**config.mk**
```make
export PLATFORM = asap7
export DESIGN_NAME = fifo_frame_reader_flat
export DESIGN_NICKNAME = d
export VERILOG_FILES = /design/src/rtl/fifo_frame_reader_if.sv /design/src/rtl/fifo_frame_reader.sv /design/src/flat_wrapper.sv
export SDC_FILE = /design/constraint.sdc
export NUM_CORES = 1
export LEC_CHECK = 0
export ABC_AREA = 1
export BUFFER_PORTS_ARGS = -buffer_cell BUFx2_ASAP7_75t_R
export CAP_MARGIN = 20
export CORE_MARGIN = 1
export CORE_UTILIZATION = 57
export CORNER = TC
export DETAILED_ROUTE_END_ITERATION = 10
export PLACE_DENSITY = 0.91
export RECOVER_POWER = 50
export SETUP_SLACK_MARGIN = 30.0
export SYNTH_ARGS = -nofsm -noshare
export SYNTH_HDL_FRONTEND = slang
export SYNTH_SLANG_ARGS = --single-unit
```
**constraint.sdc**
```tcl
# times in ps, capacitances in fF
create_clock -name clk -period 360 [get_ports clk]
set_clock_uncertainty 10 [all_clocks]
set_input_delay 18 -clock clk [delete_from_list [all_inputs] [get_ports clk]]
set_output_delay 18 -clock clk [all_outputs]
set_load 5 [all_outputs]
```
**src/rtl/fifo_frame_reader_if.sv**
```systemverilog
// FIFO read port plus framed valid/ready output stream of fifo_frame_reader.
// master: the frame reader; slave: the FIFO/consumer side.
interface fifo_frame_reader_if #(
   parameter int unsigned DW    = 8,
   parameter int unsigned CNT_W = 8
);
   logic             e;
   logic             RREQ;
   logic [DW-1:0]    RD;
   logic             out_valid;
   logic             out_ready;
   logic [DW-1:0]    out_data;
   logic             out_last;
   logic [CNT_W-1:0] frame_cnt;

   modport master (
      input  e, RD, out_ready,
      output RREQ, out_valid, out_data, out_last, frame_cnt
   );

   modport slave (
      output e, RD, out_ready,
      input  RREQ, out_valid, out_data, out_last, frame_cnt
   );
endinterface

```
**src/rtl/fifo_frame_reader.sv**
```systemverilog
// Pops FIFO words one at a time and re-emits them as FRAME_LEN-word frames.
// Define FRAME_CHECKSUM_EN to append an XOR checksum word to every frame.
module fifo_frame_reader #(
   parameter int unsigned DW        = 8,
   parameter int unsigned FRAME_LEN = 4,
   parameter int unsigned CNT_W     = 8
) (
   input  logic                 clk,
   input  logic                 rst,
   fifo_frame_reader_if.master  bus
);

   localparam int unsigned WC_W = (FRAME_LEN > 1) ? $clog2(FRAME_LEN) : 1;
   localparam logic [WC_W-1:0] LAST_IDX = WC_W'(FRAME_LEN - 1);

`ifdef FRAME_CHECKSUM_EN
   typedef enum logic [1:0] {S_FETCH, S_LATCH, S_SEND, S_CSUM} state_t;
`else
   typedef enum logic [1:0] {S_FETCH, S_LATCH, S_SEND} state_t;
`endif

   state_t           state;
   state_t           state_nxt;
   logic [DW-1:0]    hold;
   logic [WC_W-1:0]  word_cnt;
   logic [CNT_W-1:0] frame_cnt;
`ifdef FRAME_CHECKSUM_EN
   logic [DW-1:0]    csum;
`endif

   logic             rreq_c;
   logic             valid_c;
   logic [DW-1:0]    data_c;
   logic             last_c;
   logic             last_word_c;

   assign last_word_c = (word_cnt == LAST_IDX);

   // State register
   always_ff @(posedge clk or posedge rst) begin
      if (rst) state <= S_FETCH;
      else     state <= state_nxt;
   end

   // Next-state logic
   always_comb begin
      state_nxt = state;
      case (state)
         S_FETCH: if (!bus.e) state_nxt = S_LATCH;
         S_LATCH: state_nxt = S_SEND;
         S_SEND: begin
            if (bus.out_ready) begin
`ifdef FRAME_CHECKSUM_EN
               state_nxt = last_word_c ? S_CSUM : S_FETCH;
`else
               state_nxt = S_FETCH;
`endif
            end
         end
`ifdef FRAME_CHECKSUM_EN
         S_CSUM: if (bus.out_ready) state_nxt = S_FETCH;
`endif
         default: state_nxt = S_FETCH;
      endcase
   end

   // Output decode: only FETCH requests, so at most one word is ever in flight
   always_comb begin
      rreq_c  = 1'b0;
      valid_c = 1'b0;
      data_c  = '0;
      last_c  = 1'b0;
      case (state)
         S_FETCH: rreq_c = !bus.e;
         S_SEND: begin
            valid_c = 1'b1;
            data_c  = hold;
`ifndef FRAME_CHECKSUM_EN
            last_c  = last_word_c;
`endif
         end
`ifdef FRAME_CHECKSUM_EN
         S_CSUM: begin
            valid_c = 1'b1;
            data_c  = csum;
            last_c  = 1'b1;
         end
`endif
         default: ;
      endcase
   end

   // Datapath: captured word, running checksum, word and frame counters
   always_ff @(posedge clk or posedge rst) begin
      if (rst) begin
         hold      <= '0;
         word_cnt  <= '0;
         frame_cnt <= '0;
`ifdef FRAME_CHECKSUM_EN
         csum      <= '0;
`endif
      end else begin
         case (state)
            S_LATCH: begin
               hold <= bus.RD;
`ifdef FRAME_CHECKSUM_EN
               csum <= csum ^ bus.RD;
`endif
            end
            S_SEND: begin
               if (bus.out_ready) begin
                  if (last_word_c) begin
                     word_cnt  <= '0;
`ifndef FRAME_CHECKSUM_EN
                     frame_cnt <= frame_cnt + CNT_W'(1);
`endif
                  end else begin
                     word_cnt <= word_cnt + WC_W'(1);
                  end
               end
            end
`ifdef FRAME_CHECKSUM_EN
            S_CSUM: begin
               if (bus.out_ready) begin
                  csum      <= '0;
                  frame_cnt <= frame_cnt + CNT_W'(1);
               end
            end
`endif
            default: ;
         endcase
      end
   end

   assign bus.RREQ      = rreq_c;
   assign bus.out_valid = valid_c;
   assign bus.out_data  = data_c;
   assign bus.out_last  = last_c;
   assign bus.frame_cnt = frame_cnt;

endmodule
```
**src/flat_wrapper.sv**
```systemverilog
// flat-port wrapper written by rule: the top's interface ports become plain ports
module fifo_frame_reader_flat 
#(
   parameter int unsigned DW        = 8,
   parameter int unsigned FRAME_LEN = 4,
   parameter int unsigned CNT_W     = 8
)
  (clk, rst, bus_e, bus_RD, bus_out_ready, bus_RREQ, bus_out_valid, bus_out_data, bus_out_last, bus_frame_cnt);
  fifo_frame_reader_if #(.DW(DW), .CNT_W(CNT_W)) bus_i ();
  input  logic clk;
  input  logic rst;
  input wire logic [$bits(bus_i.e)-1:0] bus_e;
  input wire logic [$bits(bus_i.RD)-1:0] bus_RD;
  input wire logic [$bits(bus_i.out_ready)-1:0] bus_out_ready;
  output wire logic [$bits(bus_i.RREQ)-1:0] bus_RREQ;
  output wire logic [$bits(bus_i.out_valid)-1:0] bus_out_valid;
  output wire logic [$bits(bus_i.out_data)-1:0] bus_out_data;
  output wire logic [$bits(bus_i.out_last)-1:0] bus_out_last;
  output wire logic [$bits(bus_i.frame_cnt)-1:0] bus_frame_cnt;
  assign bus_i.e = bus_e;
  assign bus_i.RD = bus_RD;
  assign bus_i.out_ready = bus_out_ready;
  assign bus_RREQ = bus_i.RREQ;
  assign bus_out_valid = bus_i.out_valid;
  assign bus_out_data = bus_i.out_data;
  assign bus_out_last = bus_i.out_last;
  assign bus_frame_cnt = bus_i.frame_cnt;
  fifo_frame_reader #(.DW(DW), .FRAME_LEN(FRAME_LEN), .CNT_W(CNT_W)) u_core (.clk(clk), .rst(rst), .bus(bus_i));
endmodule
```
# ---- After elaboration in Yosys (flattened, before gate mapping)
# Cells that the tools add are included.
dict set report word_totals {
  inputBits 12
  ff_bits 20
  word_cells 24
  output_inout_bits 19
}
dict set report classes {
  n_reduce_logical 5
  add_sub_neg 2
  n_eq_ne 5
  mux 8
}
# cell count
set op_table {}
lappend op_table {{adder 8 x 1 -> 8 bit, second input constant} 1}
lappend op_table {{two-way mux 8 bit} 1}
lappend op_table {{two-way mux 2 bit} 3}
lappend op_table {{case mux 2 bit (3 select lines)} 1}
lappend op_table {{equality test 2 bit, second input constant} 2}
lappend op_table {{inequality test 2 bit, second input constant} 2}
lappend op_table {{AND reduction 2 bit} 2}
lappend op_table {{two-way mux 1 bit} 3}
lappend op_table {{AND reduction 3 bit} 1}
lappend op_table {{adder 2 x 1 -> 2 bit, second input constant} 1}
lappend op_table {{equality test 2 x 1 -> 1 bit, second input constant} 1}
lappend op_table {{logical NOT 2 bit} 1}
lappend op_table {{logical NOT 1 bit} 1}

# ---- Longest topological paths before layout
# Gate-level depths: netlist of the first run.
dict set report logic_depth {
  depth_word 3
  depth_mapped 6
  mapped_depth_nobuf 6
}

# ---- Worst setup path before layout of the first run
# Ideal clock, no wire load.
dict set report synth_path {
  path_kind {reg-to-reg}
  start {register u_core.state[1]}
  end {register u_core.frame_cnt[4], in the netlist u_core.bus.frame_cnt[4]}
  n_path_buf 0
  period_less_slack_ps 264.4
  t_arrival_ps 235.4
  required_ps 331.0
  setup_ps 19.0
  stages_incl_launch_ff 7
  path_slack_ps 95.6
  path_cell_list {DFFASRHQNx1 > INVx4 > NAND2x2 > NOR2x2 > NAND2x2 > NOR2x2 > XOR2x2}
}
dict set report synth_via {
  elab_chain_cells 2
}
# item line_no
set synth_lines {}
lappend synth_lines {{start, declared} fifo_frame_reader.sv:22} ;# state_t state;
lappend synth_lines {{start signal, assigned} fifo_frame_reader.sv:42} ;# else state <= state_nxt;
lappend synth_lines {{equality test 2 bit} fifo_frame_reader.sv:103} ;# case (state)
lappend synth_lines {{AND reduction 3 bit (no source line)} n/a}
lappend synth_lines {{end signal, assigned} fifo_frame_reader.sv:115} ;# frame_cnt <= frame_cnt + CNT_W'(1);
lappend synth_lines {{end, declared} fifo_frame_reader.sv:26} ;# logic [CNT_W-1:0] frame_cnt;
# Every way passes these cells.
# A chain may end at the register's enable or synchronous reset.

# ---- Worst setup path in the final report of the first run
dict set report layout_path {
  start {register u_core.state[1]}
  end {output bus_out_last}
}
dict set report layout_via {
  elab_chain_cells 2
}
# item line_no
set layout_lines {}
lappend layout_lines {{equality test 2 bit} fifo_frame_reader.sv:73} ;# case (state)
lappend layout_lines {{two-way mux 1 bit} fifo_frame_reader.sv:73}
lappend layout_lines {{end, declared} flat_wrapper.sv:18} ;# output wire logic [$bits(bus_i.out_last)-1:0] bus_out_last;
# Every way passes these cells.

==> metrics.txt, run 1 <==
Worst Path Arrival 242 ps; actual slew at the worst max-slew pin 165 ps; register area share after synthesis 48.1%; grt peak-use layer M3; min setup slack post-route 90.4 ps; fmax 3.71 GHz; synthesized flop and latch total 20; final wirelength 277 um; Worst Path Required 332 ps; num ports 31; RSZ-0062 raised after global routing false; max-slew violation count 0; post-DR wirelength/cell 1.29 um; CTS buffer count 3; Setup WS pre-CTS 101 ps; post-cts sizing count 0; CP startpoint kind flop; GR Layer Usage M4 2.44%; Final Hold Viols 0; Max clock buf depth 2; DR iter-0 viols 21; CP Capture Type primary output; Leak 14.2 nW; first-pass GRT wire length 482 um; # DRC 0; number of cell rows 19; gpl congestion 0.476; vias in the first global route 1,160; post-route antenna net violation count 0; Syn Area/Cell 0.152 um^2; status completed; vias after detailed routing 1,122; H-tree levels 1; P&R area growth vs syn 36.4%; most frequent cells in the layout BUFx2, NOR2x1, DFFASRHQNx1, TIEHIx1, INVx1; global route total overflow 0; pin count of the biggest net entering global routing 21; MaxCap Viol Count 0; share of cells above drive strength 1 40.3%; Hold/Removal Path Class in -> reg; Die Y-Extent 7.26 um; worst vdd ir 0.00763 V; Core ar. 26.6 um^2; Syn Inst Count 104; total die area 52.7 um^2; Final TNS setup 0 ps; vias per std cell 5.24; Initial Util 59.3%; n_diodes 0; Die W 7.26 um; Sink Count 20; latest clock arrival within the worst-skew pair 47 ps; TritonRoute pass-1 iters 2; clock slew at reported path FFs 33 ps; setup violators final 0; fin crit share 74.9%; Max-slew headroom 48.3%; CTS Root Cell BUFx2; synthesized area 15.8 um^2; Distinct cells, synth 18; pwr dens 15,200 nW/um^2; total track usage 7.15%; M2 GRT Util 13.6%; commonest non-fill, non-tap cell in the layout BUFx2; final net count 189; TritonCTS clock tree built; dpl hpwl 212 um; critical path type reg -> out; fin crit period 270 ps; GR Util M3 15.3%; Port Buffer Count 30; Critical Path Fanout Max 9; Yosys warning count 1
## flip-flops by register name, summed over array words and instances, names as in the netlist
| register | count |
|---|---|
| u_core.word_cnt | 2 |
| u_core.hold | 8 |
| u_core.bus.frame_cnt | 8 |
| u_core.state | 2 |
## stage by stage
stage	hold WS (ps)	std cells	area [um^2]	utilization, %	total power, mW
2_1_floorplan	15.9	123	16.6	-	0.263
3_3_place_gp	32.9	190	19.8	74.5	0.292
3_5_place_dp	33.3	190	19.8	74.5	0.295
4_1_cts	5.44	214	21.6	81.1	0.328
5_1_grt	2.58	214	21.5	80.9	0.338
6_report	3.62	214	21.5	80.9	0.326
## synthesized netlist by cell type
cell	instances	area share [%]
NAND2x2	3	2.8
INVx4	1	0.56
INVx1	12	3.3
NAND2x1	9	5.0
AOI21x1	3	2.2
TIEHIx1	1	0.28
AND3x1	2	1.1
AND2x2	2	1.1
NAND3x1	2	2.0
BUFx2	1	0.46
OR2x2	1	0.56
NOR2x1	21	12
DFFASRHQNx1	20	48
NOR2x2	4	3.7
XOR2x2	7	7.1
OAI21x1	4	3.0
NOR3x1	2	2.0
AO21x1	9	5.0
## layout make-up
| cell class | count | area (um^2) |
|---|---|---|
| multi-input cells | 69 | 7.39 |
| repair buffers | 50 | 3.65 |
| flip-flops and latches | 20 | 7.58 |
| clock buffers | 3 | 0.219 |
| well taps | 38 | 1.11 |
| fillers | 128 | 5.09 |
| clock inverters | 1 | 0.0729 |
| tie cells | 20 | 0.875 |
| inverters | 13 | 0.612 |
## cell families after synthesis
group	Yosys count	synth area share (%)
AOI/OAI and AO/OA	16	10.2
xor gates and xnor gates	7	7.12
buffers and inverters	14	4.35
DFF	20	48.1
other	1	0.278
and+or+nand+nor	46	30.0
## power breakdown
part	switching, mW	leakage, nW	internal, mW	total (mW)
combinational	0.103	10.6	0.0649	0.168
clock	0.0206	0.281	0.00981	0.0304
sequential	0.0302	3.37	0.0978	0.128
total	0.154	14.2	0.173	0.326
## routing by layer
| layer | share of wire, % | wire length [um] |
|---|---|---|
| M7 | 0 | 0 |
| M6 | 0 | 0 |
| M5 | 5.4 | 15 |
| M4 | 12 | 34 |
| M3 | 52 | 143 |
| M2 | 30 | 83 |
## final timing paths
path,from,to,slack [ps],depth (start not counted)
worst max-delay path,u_core.state[1],bus_out_last,90,4
worst min-delay path,bus_out_ready,u_core.state[1],4,4
worst max register to register,u_core.state[1],u_core.bus.frame_cnt[4],96,6
worst min register to register,u_core.word_cnt[1],u_core.word_cnt[1],60,2
max in group asynchronous,rst,u_core.state[0],296,3
min in group asynchronous,rst,u_core.hold[1],11,3
## worst max-delay path, stage by stage (launching register included)
cell	delay [ps]
DFFASRHQNx1	87
INVx4	15
NAND2x2	32
NOR2x2	26
BUFx2	33
## repair_timing
item                                   in CTS  in global routing
hold buffers                               20                  0
endpoints found under the hold margin      32                  0
setup buffers                               0                  0
(Power assumes the default switching activity.)
==> run 2, diff against run 1 <==
Settings changed: CORE_UTILIZATION 57 to 53, PLACE_DENSITY 0.91 to 0.86.
Clock period 360 ps to 249 ps, I/O delays scaled along.
==> run 2 against run 1 <==
  * First-iteration DRC count shrank 38%
  * Critical path depth grew 4
  * Highest routed layer unchanged
  * Sequential share of layout area shrank 3.1 points
  * Worst setup slack lost 82 ps
==> metrics.txt, run 2 (synthesis gave the netlist of run 1 again) <==
n_diodes 0 (unchanged); Setup crit start u_core.state[0] (was u_core.state[1]); dpl hpwl 213 um (was 212 um); RSZ-0062 raised after global routing true (was false); Core ar. 27.7 um^2 (was 26.6 um^2); max-slew violation count 0 (unchanged); clock slew at reported path FFs 37 ps (was 33 ps); fmax 4.16 GHz; Routed M2 length 105 um (was 83 um); most frequent cells in the layout BUFx2, BUFx3, NOR2x1, DFFASRHQNx1, TIEHIx1 (was BUFx2, NOR2x1, DFFASRHQNx1, TIEHIx1, INVx1); CP Capture Type flop (was primary output); CTS Root Cell BUFx2 (unchanged); Worst Path Arrival 260 ps (was 242 ps); wire length on M4 19 um (was 34 um); vias in the first global route 1,185 (was 1,160); # DRC 0 (unchanged); final net count 206 (was 189); Final TNS setup 0 ps (unchanged); Fill cells 110 (was 128); setup violators final 0 (unchanged); H-tree levels 1 (unchanged); gpl congestion 0.475 (was 0.476); Max-slew headroom 47.4% (was 48.3%); num ports 31 (unchanged); final wirelength 303 um (was 277 um); CP startpoint kind flop (unchanged); share of cells above drive strength 1 47.2% (was 40.3%); Initial Util 56.9% (was 59.3%); TritonCTS clock tree built (unchanged); Hold/Removal Path Class in -> reg (unchanged); vias after detailed routing 1,183 (was 1,122); TritonRoute pass-1 iters 2 (unchanged); Hold Crit Start bus_RD[6] (was bus_out_ready); Port Buffer Count 30 (unchanged); worst r2r src u_core.state[0] (was u_core.state[1]); number of cell rows 19 (unchanged); Die W 7.45 um (was 7.26 um); pin count of the biggest net entering global routing 21 (unchanged); Worst Path Required 269 ps (was 332 ps); first-pass GRT wire length 515 um (was 482 um); Critical Path Fanout Max 5 (was 9); P&R area growth vs syn 49.4% (was 36.4%); R2R Setup Slk 8 ps (was 96 ps); Sink Count 20 (unchanged); Largest regs u_core.bus.frame_cnt: 8 flops, u_core.hold: 8 flops (unchanged); fin crit share 96.6%; commonest non-fill, non-tap cell in the layout BUFx2 (unchanged); CTS buffer count 3 (unchanged); total die area 55.5 um^2 (was 52.7 um^2); MaxCap Viol Count 0 (unchanged); fin crit period 241 ps; latest clock arrival within the worst-skew pair 48 ps (was 47 ps); Final Hold Viols 0 (unchanged); Final Core Density 85.0% (was 80.9%); Die Y-Extent 7.45 um (was 7.26 um); status completed (unchanged); critical path type reg -> reg (was reg -> out); vias per std cell 5.12 (was 5.24); WL M3 162 um (was 143 um); pwr dens 22,400 nW/um^2 (was 15,200 nW/um^2); total power 0.527 mW (was 0.326 mW); post-DR wirelength/cell 1.31 um (was 1.29 um); Max clock buf depth 2 (unchanged); total track usage 6.95% (was 7.15%); Leak 18.3 nW (was 14.2 nW); global route total overflow 0 (unchanged); actual slew at the worst max-slew pin 168 ps (was 165 ps); post-route antenna net violation count 0 (unchanged); DR iter-0 viols 13 (was 21); worst vdd ir 0.0120 V (was 0.00763 V)
[run 2: timing repair]
action                                  in CTS  in global routing
pin swaps                                    8                  7
setup buffers                               10                  3
hold endpoints to repair                    32                  0
hold buffers                                21                  0
endpoints found under the setup margin      17                 29
gates resized for setup                     13                  7
[run 2: final cells by class]
cell class              count  area, um^2  area share [%]
clock buffers               3       0.219           0.929
clock inverters             1      0.0729           0.310
inverters                  13       0.642            2.72
multi-input cells          69        7.51            31.9
flip-flops and latches     20        7.58            32.2
well taps                  38        1.11            4.71
tie cells                  20       0.875            3.72
repair buffers             67        5.54            23.5
[run 2: routing by layer]
metal	vias up	global-route usage, %	part of all wire (%)
M1	476	-	-
M2	621	12.9	35
M3	69	15.5	53
M4	17	2.25	6.3
M5	0	3.03	5.0
M6	0	0	0
M7	-	0	0
[run 2: final timing paths]
| kind | cells past startpoint | to |
|---|---|---|
| max | 8 | u_core.bus.frame_cnt[2] |
| min | 4 | u_core.hold[6] |
| max reg2reg | 8 | u_core.bus.frame_cnt[2] |
| min reg2reg | 2 | u_core.word_cnt[1] |
| max in group asynchronous | 3 | u_core.state[1] |
| min in group asynchronous | 3 | u_core.bus.frame_cnt[7] |
[run 2: critical path, stage by stage (launching register included)]
cell,delay [ps]
DFFASRHQNx1,80
BUFx3,29
INVx3,8
NOR2x2,13
NAND2x2,13
NOR2x2,20
BUFx6f,22
AOI21x1,11
AOI21x1,16
[run 2: through the flow]
stage | std cells | hold slack, ps | setup WS [ps] | instance area [um^2]
after floorplan | 123 | 10.3 | -13.4 | 16.6
after global placement | 193 | 27.2 | 14.8 | 20.1
after detailed placement | 193 | 28.0 | 7.84 | 20.1
after CTS | 228 | 2.51 | 5.37 | 23.1
after global routing | 231 | 1.08 | 1.14 | 23.5
final | 231 | 3.32 | 8.48 | 23.5
[run 2: report_power, final]
group	switching (mW)	internal, mW
clock network	0.0300	0.0142
logic	0.168	0.136
registers	0.0368	0.141
==> run 3, diff against run 2 <==
Settings changed: CELL_PAD_IN_SITES_DETAIL_PLACEMENT from default to 0, CELL_PAD_IN_SITES_GLOBAL_PLACEMENT from default to 1, CORE_UTILIZATION 53 to 42.
==> run 3 against run 2 <==
  * Routed wire length shrank 1.3%
  * Total power grew 3.5%
  * Highest routed layer unchanged
  * Largest cell class is now multi-input combinational cells
  * Via count shrank 2.2%
  * Critical path type unchanged
==> metrics.txt, run 3 (synthesis gave the netlist of run 1 again) <==
Largest regs u_core.bus.frame_cnt: 8 flops, u_core.hold: 8 flops (unchanged); total die area 66.0 um^2 (was 55.5 um^2); CTS buffer count 3 (unchanged); Initial Util 43.9% (was 56.9%); n_diodes 0 (unchanged); setup violators final 0 (unchanged); WL M3 146 um (was 162 um); pwr dens 22,600 nW/um^2 (was 22,400 nW/um^2); vias in the first global route 1,150 (was 1,185); actual slew at the worst max-slew pin 166 ps (was 168 ps); share of cells above drive strength 1 48.7% (was 47.2%); CP startpoint kind flop (unchanged); wire length on M4 18 um (was 19 um); Max clock buf depth 2 (unchanged); TritonRoute pass-1 iters 2 (unchanged); commonest non-fill, non-tap cell in the layout BUFx2 (unchanged); vias per std cell 4.88 (was 5.12); fin crit share 96.1% (was 96.6%); max-slew violation count 0 (unchanged); Core ar. 35.9 um^2 (was 27.7 um^2); P&R area growth vs syn 53.3% (was 49.4%); Setup crit start u_core.state[0] (unchanged); Worst Path Required 269 ps (about the same); # DRC 0 (unchanged); DR top layer M5 (unchanged); critical path type reg -> reg (unchanged); first-pass GRT wire length 506 um (was 515 um); global route total overflow 0 (unchanged); MaxCap Viol Count 0 (unchanged); FF-to-FF End u_core.bus.frame_cnt[1] (was u_core.bus.frame_cnt[2]); number of cell rows 22 (was 19); fin crit period 239 ps (was 241 ps); Routed M2 length 117 um (was 105 um); worst vdd ir 0.00675 V (was 0.0120 V); total track usage 5.84% (was 6.95%); hold_ws 0.791 ps (was 3.32 ps); Worst Path Arrival 259 ps (was 260 ps); vias after detailed routing 1,157 (was 1,183); CTS Root Cell BUFx2 (unchanged); Critical Path Fanout Max 6 (was 5); final cell count without fillers 237 (was 231); most frequent cells in the layout BUFx2, DFFASRHQNx1, TIEHIx1, BUFx3, NOR2x1 (was BUFx2, BUFx3, NOR2x1, DFFASRHQNx1, TIEHIx1); post-route antenna net violation count 0 (unchanged); worst r2r src u_core.state[0] (unchanged); final net count 207 (was 206); Final Hold Viols 0 (unchanged); Critical Path End u_core.bus.frame_cnt[1] (was u_core.bus.frame_cnt[2]); Port Buffer Count 30 (unchanged); fin area 24.2 um^2 (was 23.5 um^2); Hold/Removal Path Class in -> reg (unchanged); Die Y-Extent 8.13 um (was 7.45 um); CP Capture Type flop (unchanged); RSZ-0062 raised after global routing true (unchanged); dpl hpwl 202 um (was 213 um); clock slew at reported path FFs 31 ps (was 37 ps); final wirelength 299 um (was 303 um); Max-slew headroom 48.0% (was 47.4%); R2R Setup Slk 10 ps (was 8 ps); H-tree levels 1 (unchanged); num ports 31 (unchanged); post-DR wirelength/cell 1.26 um (was 1.31 um); R2R depth 7 (was 8); Fill cells 194 (was 110); Leak 19.1 nW (was 18.3 nW); Sink Count 20 (unchanged); Placed Area 20.3 um^2 (was 20.1 um^2); gpl congestion 0.476 (was 0.475); TritonCTS clock tree built (unchanged); Die W 8.13 um (was 7.45 um); fmax 4.18 GHz (was 4.16 GHz); latest clock arrival within the worst-skew pair 45 ps (was 48 ps); placed cells 199 (was 193); DR iter-0 viols 14 (was 13); pin count of the biggest net entering global routing 21 (unchanged); status completed (unchanged)
==> run 3: changes by cell type in the layout (fill, tap and decap cells not counted), sizes merged <==
cell	previous run	this run
BUF	70	71
INV	14	13
==> run 3: final cells by class <==
cell class / instances / area, um^2 / area share (%)
multi-input combinational: 69 / 7.68 / 31.8
sequential: 20 / 7.58 / 31.4
timing repair buffer: 68 / 5.89 / 24.4
tap: 44 / 1.28 / 5.31
tie: 20 / 0.875 / 3.62
inverter: 13 / 0.627 / 2.60
clock buffer: 3 / 0.219 / 0.905
==> run 3: power breakdown <==
part	total (mW)	switching (mW)	internal [mW]
logic	0.324	0.172	0.152
registers	0.183	0.0409	0.142
clock network	0.0389	0.0262	0.0126
total	0.545	0.239	0.306
==> run 3: how the worst min path moves through the flow <==
stage	startpoint	end	cells past startpoint
floorplan	bus_RD[3]	u_core.hold[3]	1
global placement	bus_RD[4]	u_core.hold[4]	2
detailed placement	bus_RD[3]	u_core.hold[3]	2
CTS	bus_out_ready	u_core.state[1]	4
global route	bus_out_ready	u_core.state[1]	4
finish	bus_out_ready	u_core.state[1]	4
==> run 3: repair_timing <==
item                                    in CTS  in global routing
cloned                                       0                  2
endpoints found under the setup margin      16                 29
pin swaps                                    4                  1
setup buffers                                9                  4
hold endpoints to repair                    30                  0
hold buffers                                20                  0
resized for setup                           14                 19
==> run 3: routing by layer <==
| metal | up-vias | global-route usage, % |
|---|---|---|
| M7 | - | 0 |
| M6 | 0 | 0 |
| M5 | 0 | 2.62 |
| M4 | 19 | 1.69 |
| M3 | 54 | 10.7 |
| M2 | 607 | 13.8 |
| M1 | 477 | - |
==> run 3: worst max-delay path, stage by stage (launching register included) <==
cell and delay (ps):
DFFASRHQNx1 78, BUFx3 31, INVx2 10, NOR2x2 13
NAND2x2 18, NOR2x2 22, NAND2x1 16, XOR2x2 24
==> run 3: through the flow <==
step | total power [mW] | setup slack, ps | util (%) | TNS (ps)
after global routing | 0.565 | 3.70 | 67.2 | 0
after CTS | 0.506 | 11.0 | 64.1 | 0
after floorplan | 0.380 | -13.4 | - | -14.9
final | 0.545 | 9.77 | 67.2 | 0
after detailed placement | 0.435 | 9.29 | 56.4 | 0
after global placement | 0.432 | 14.2 | 56.4 | 0
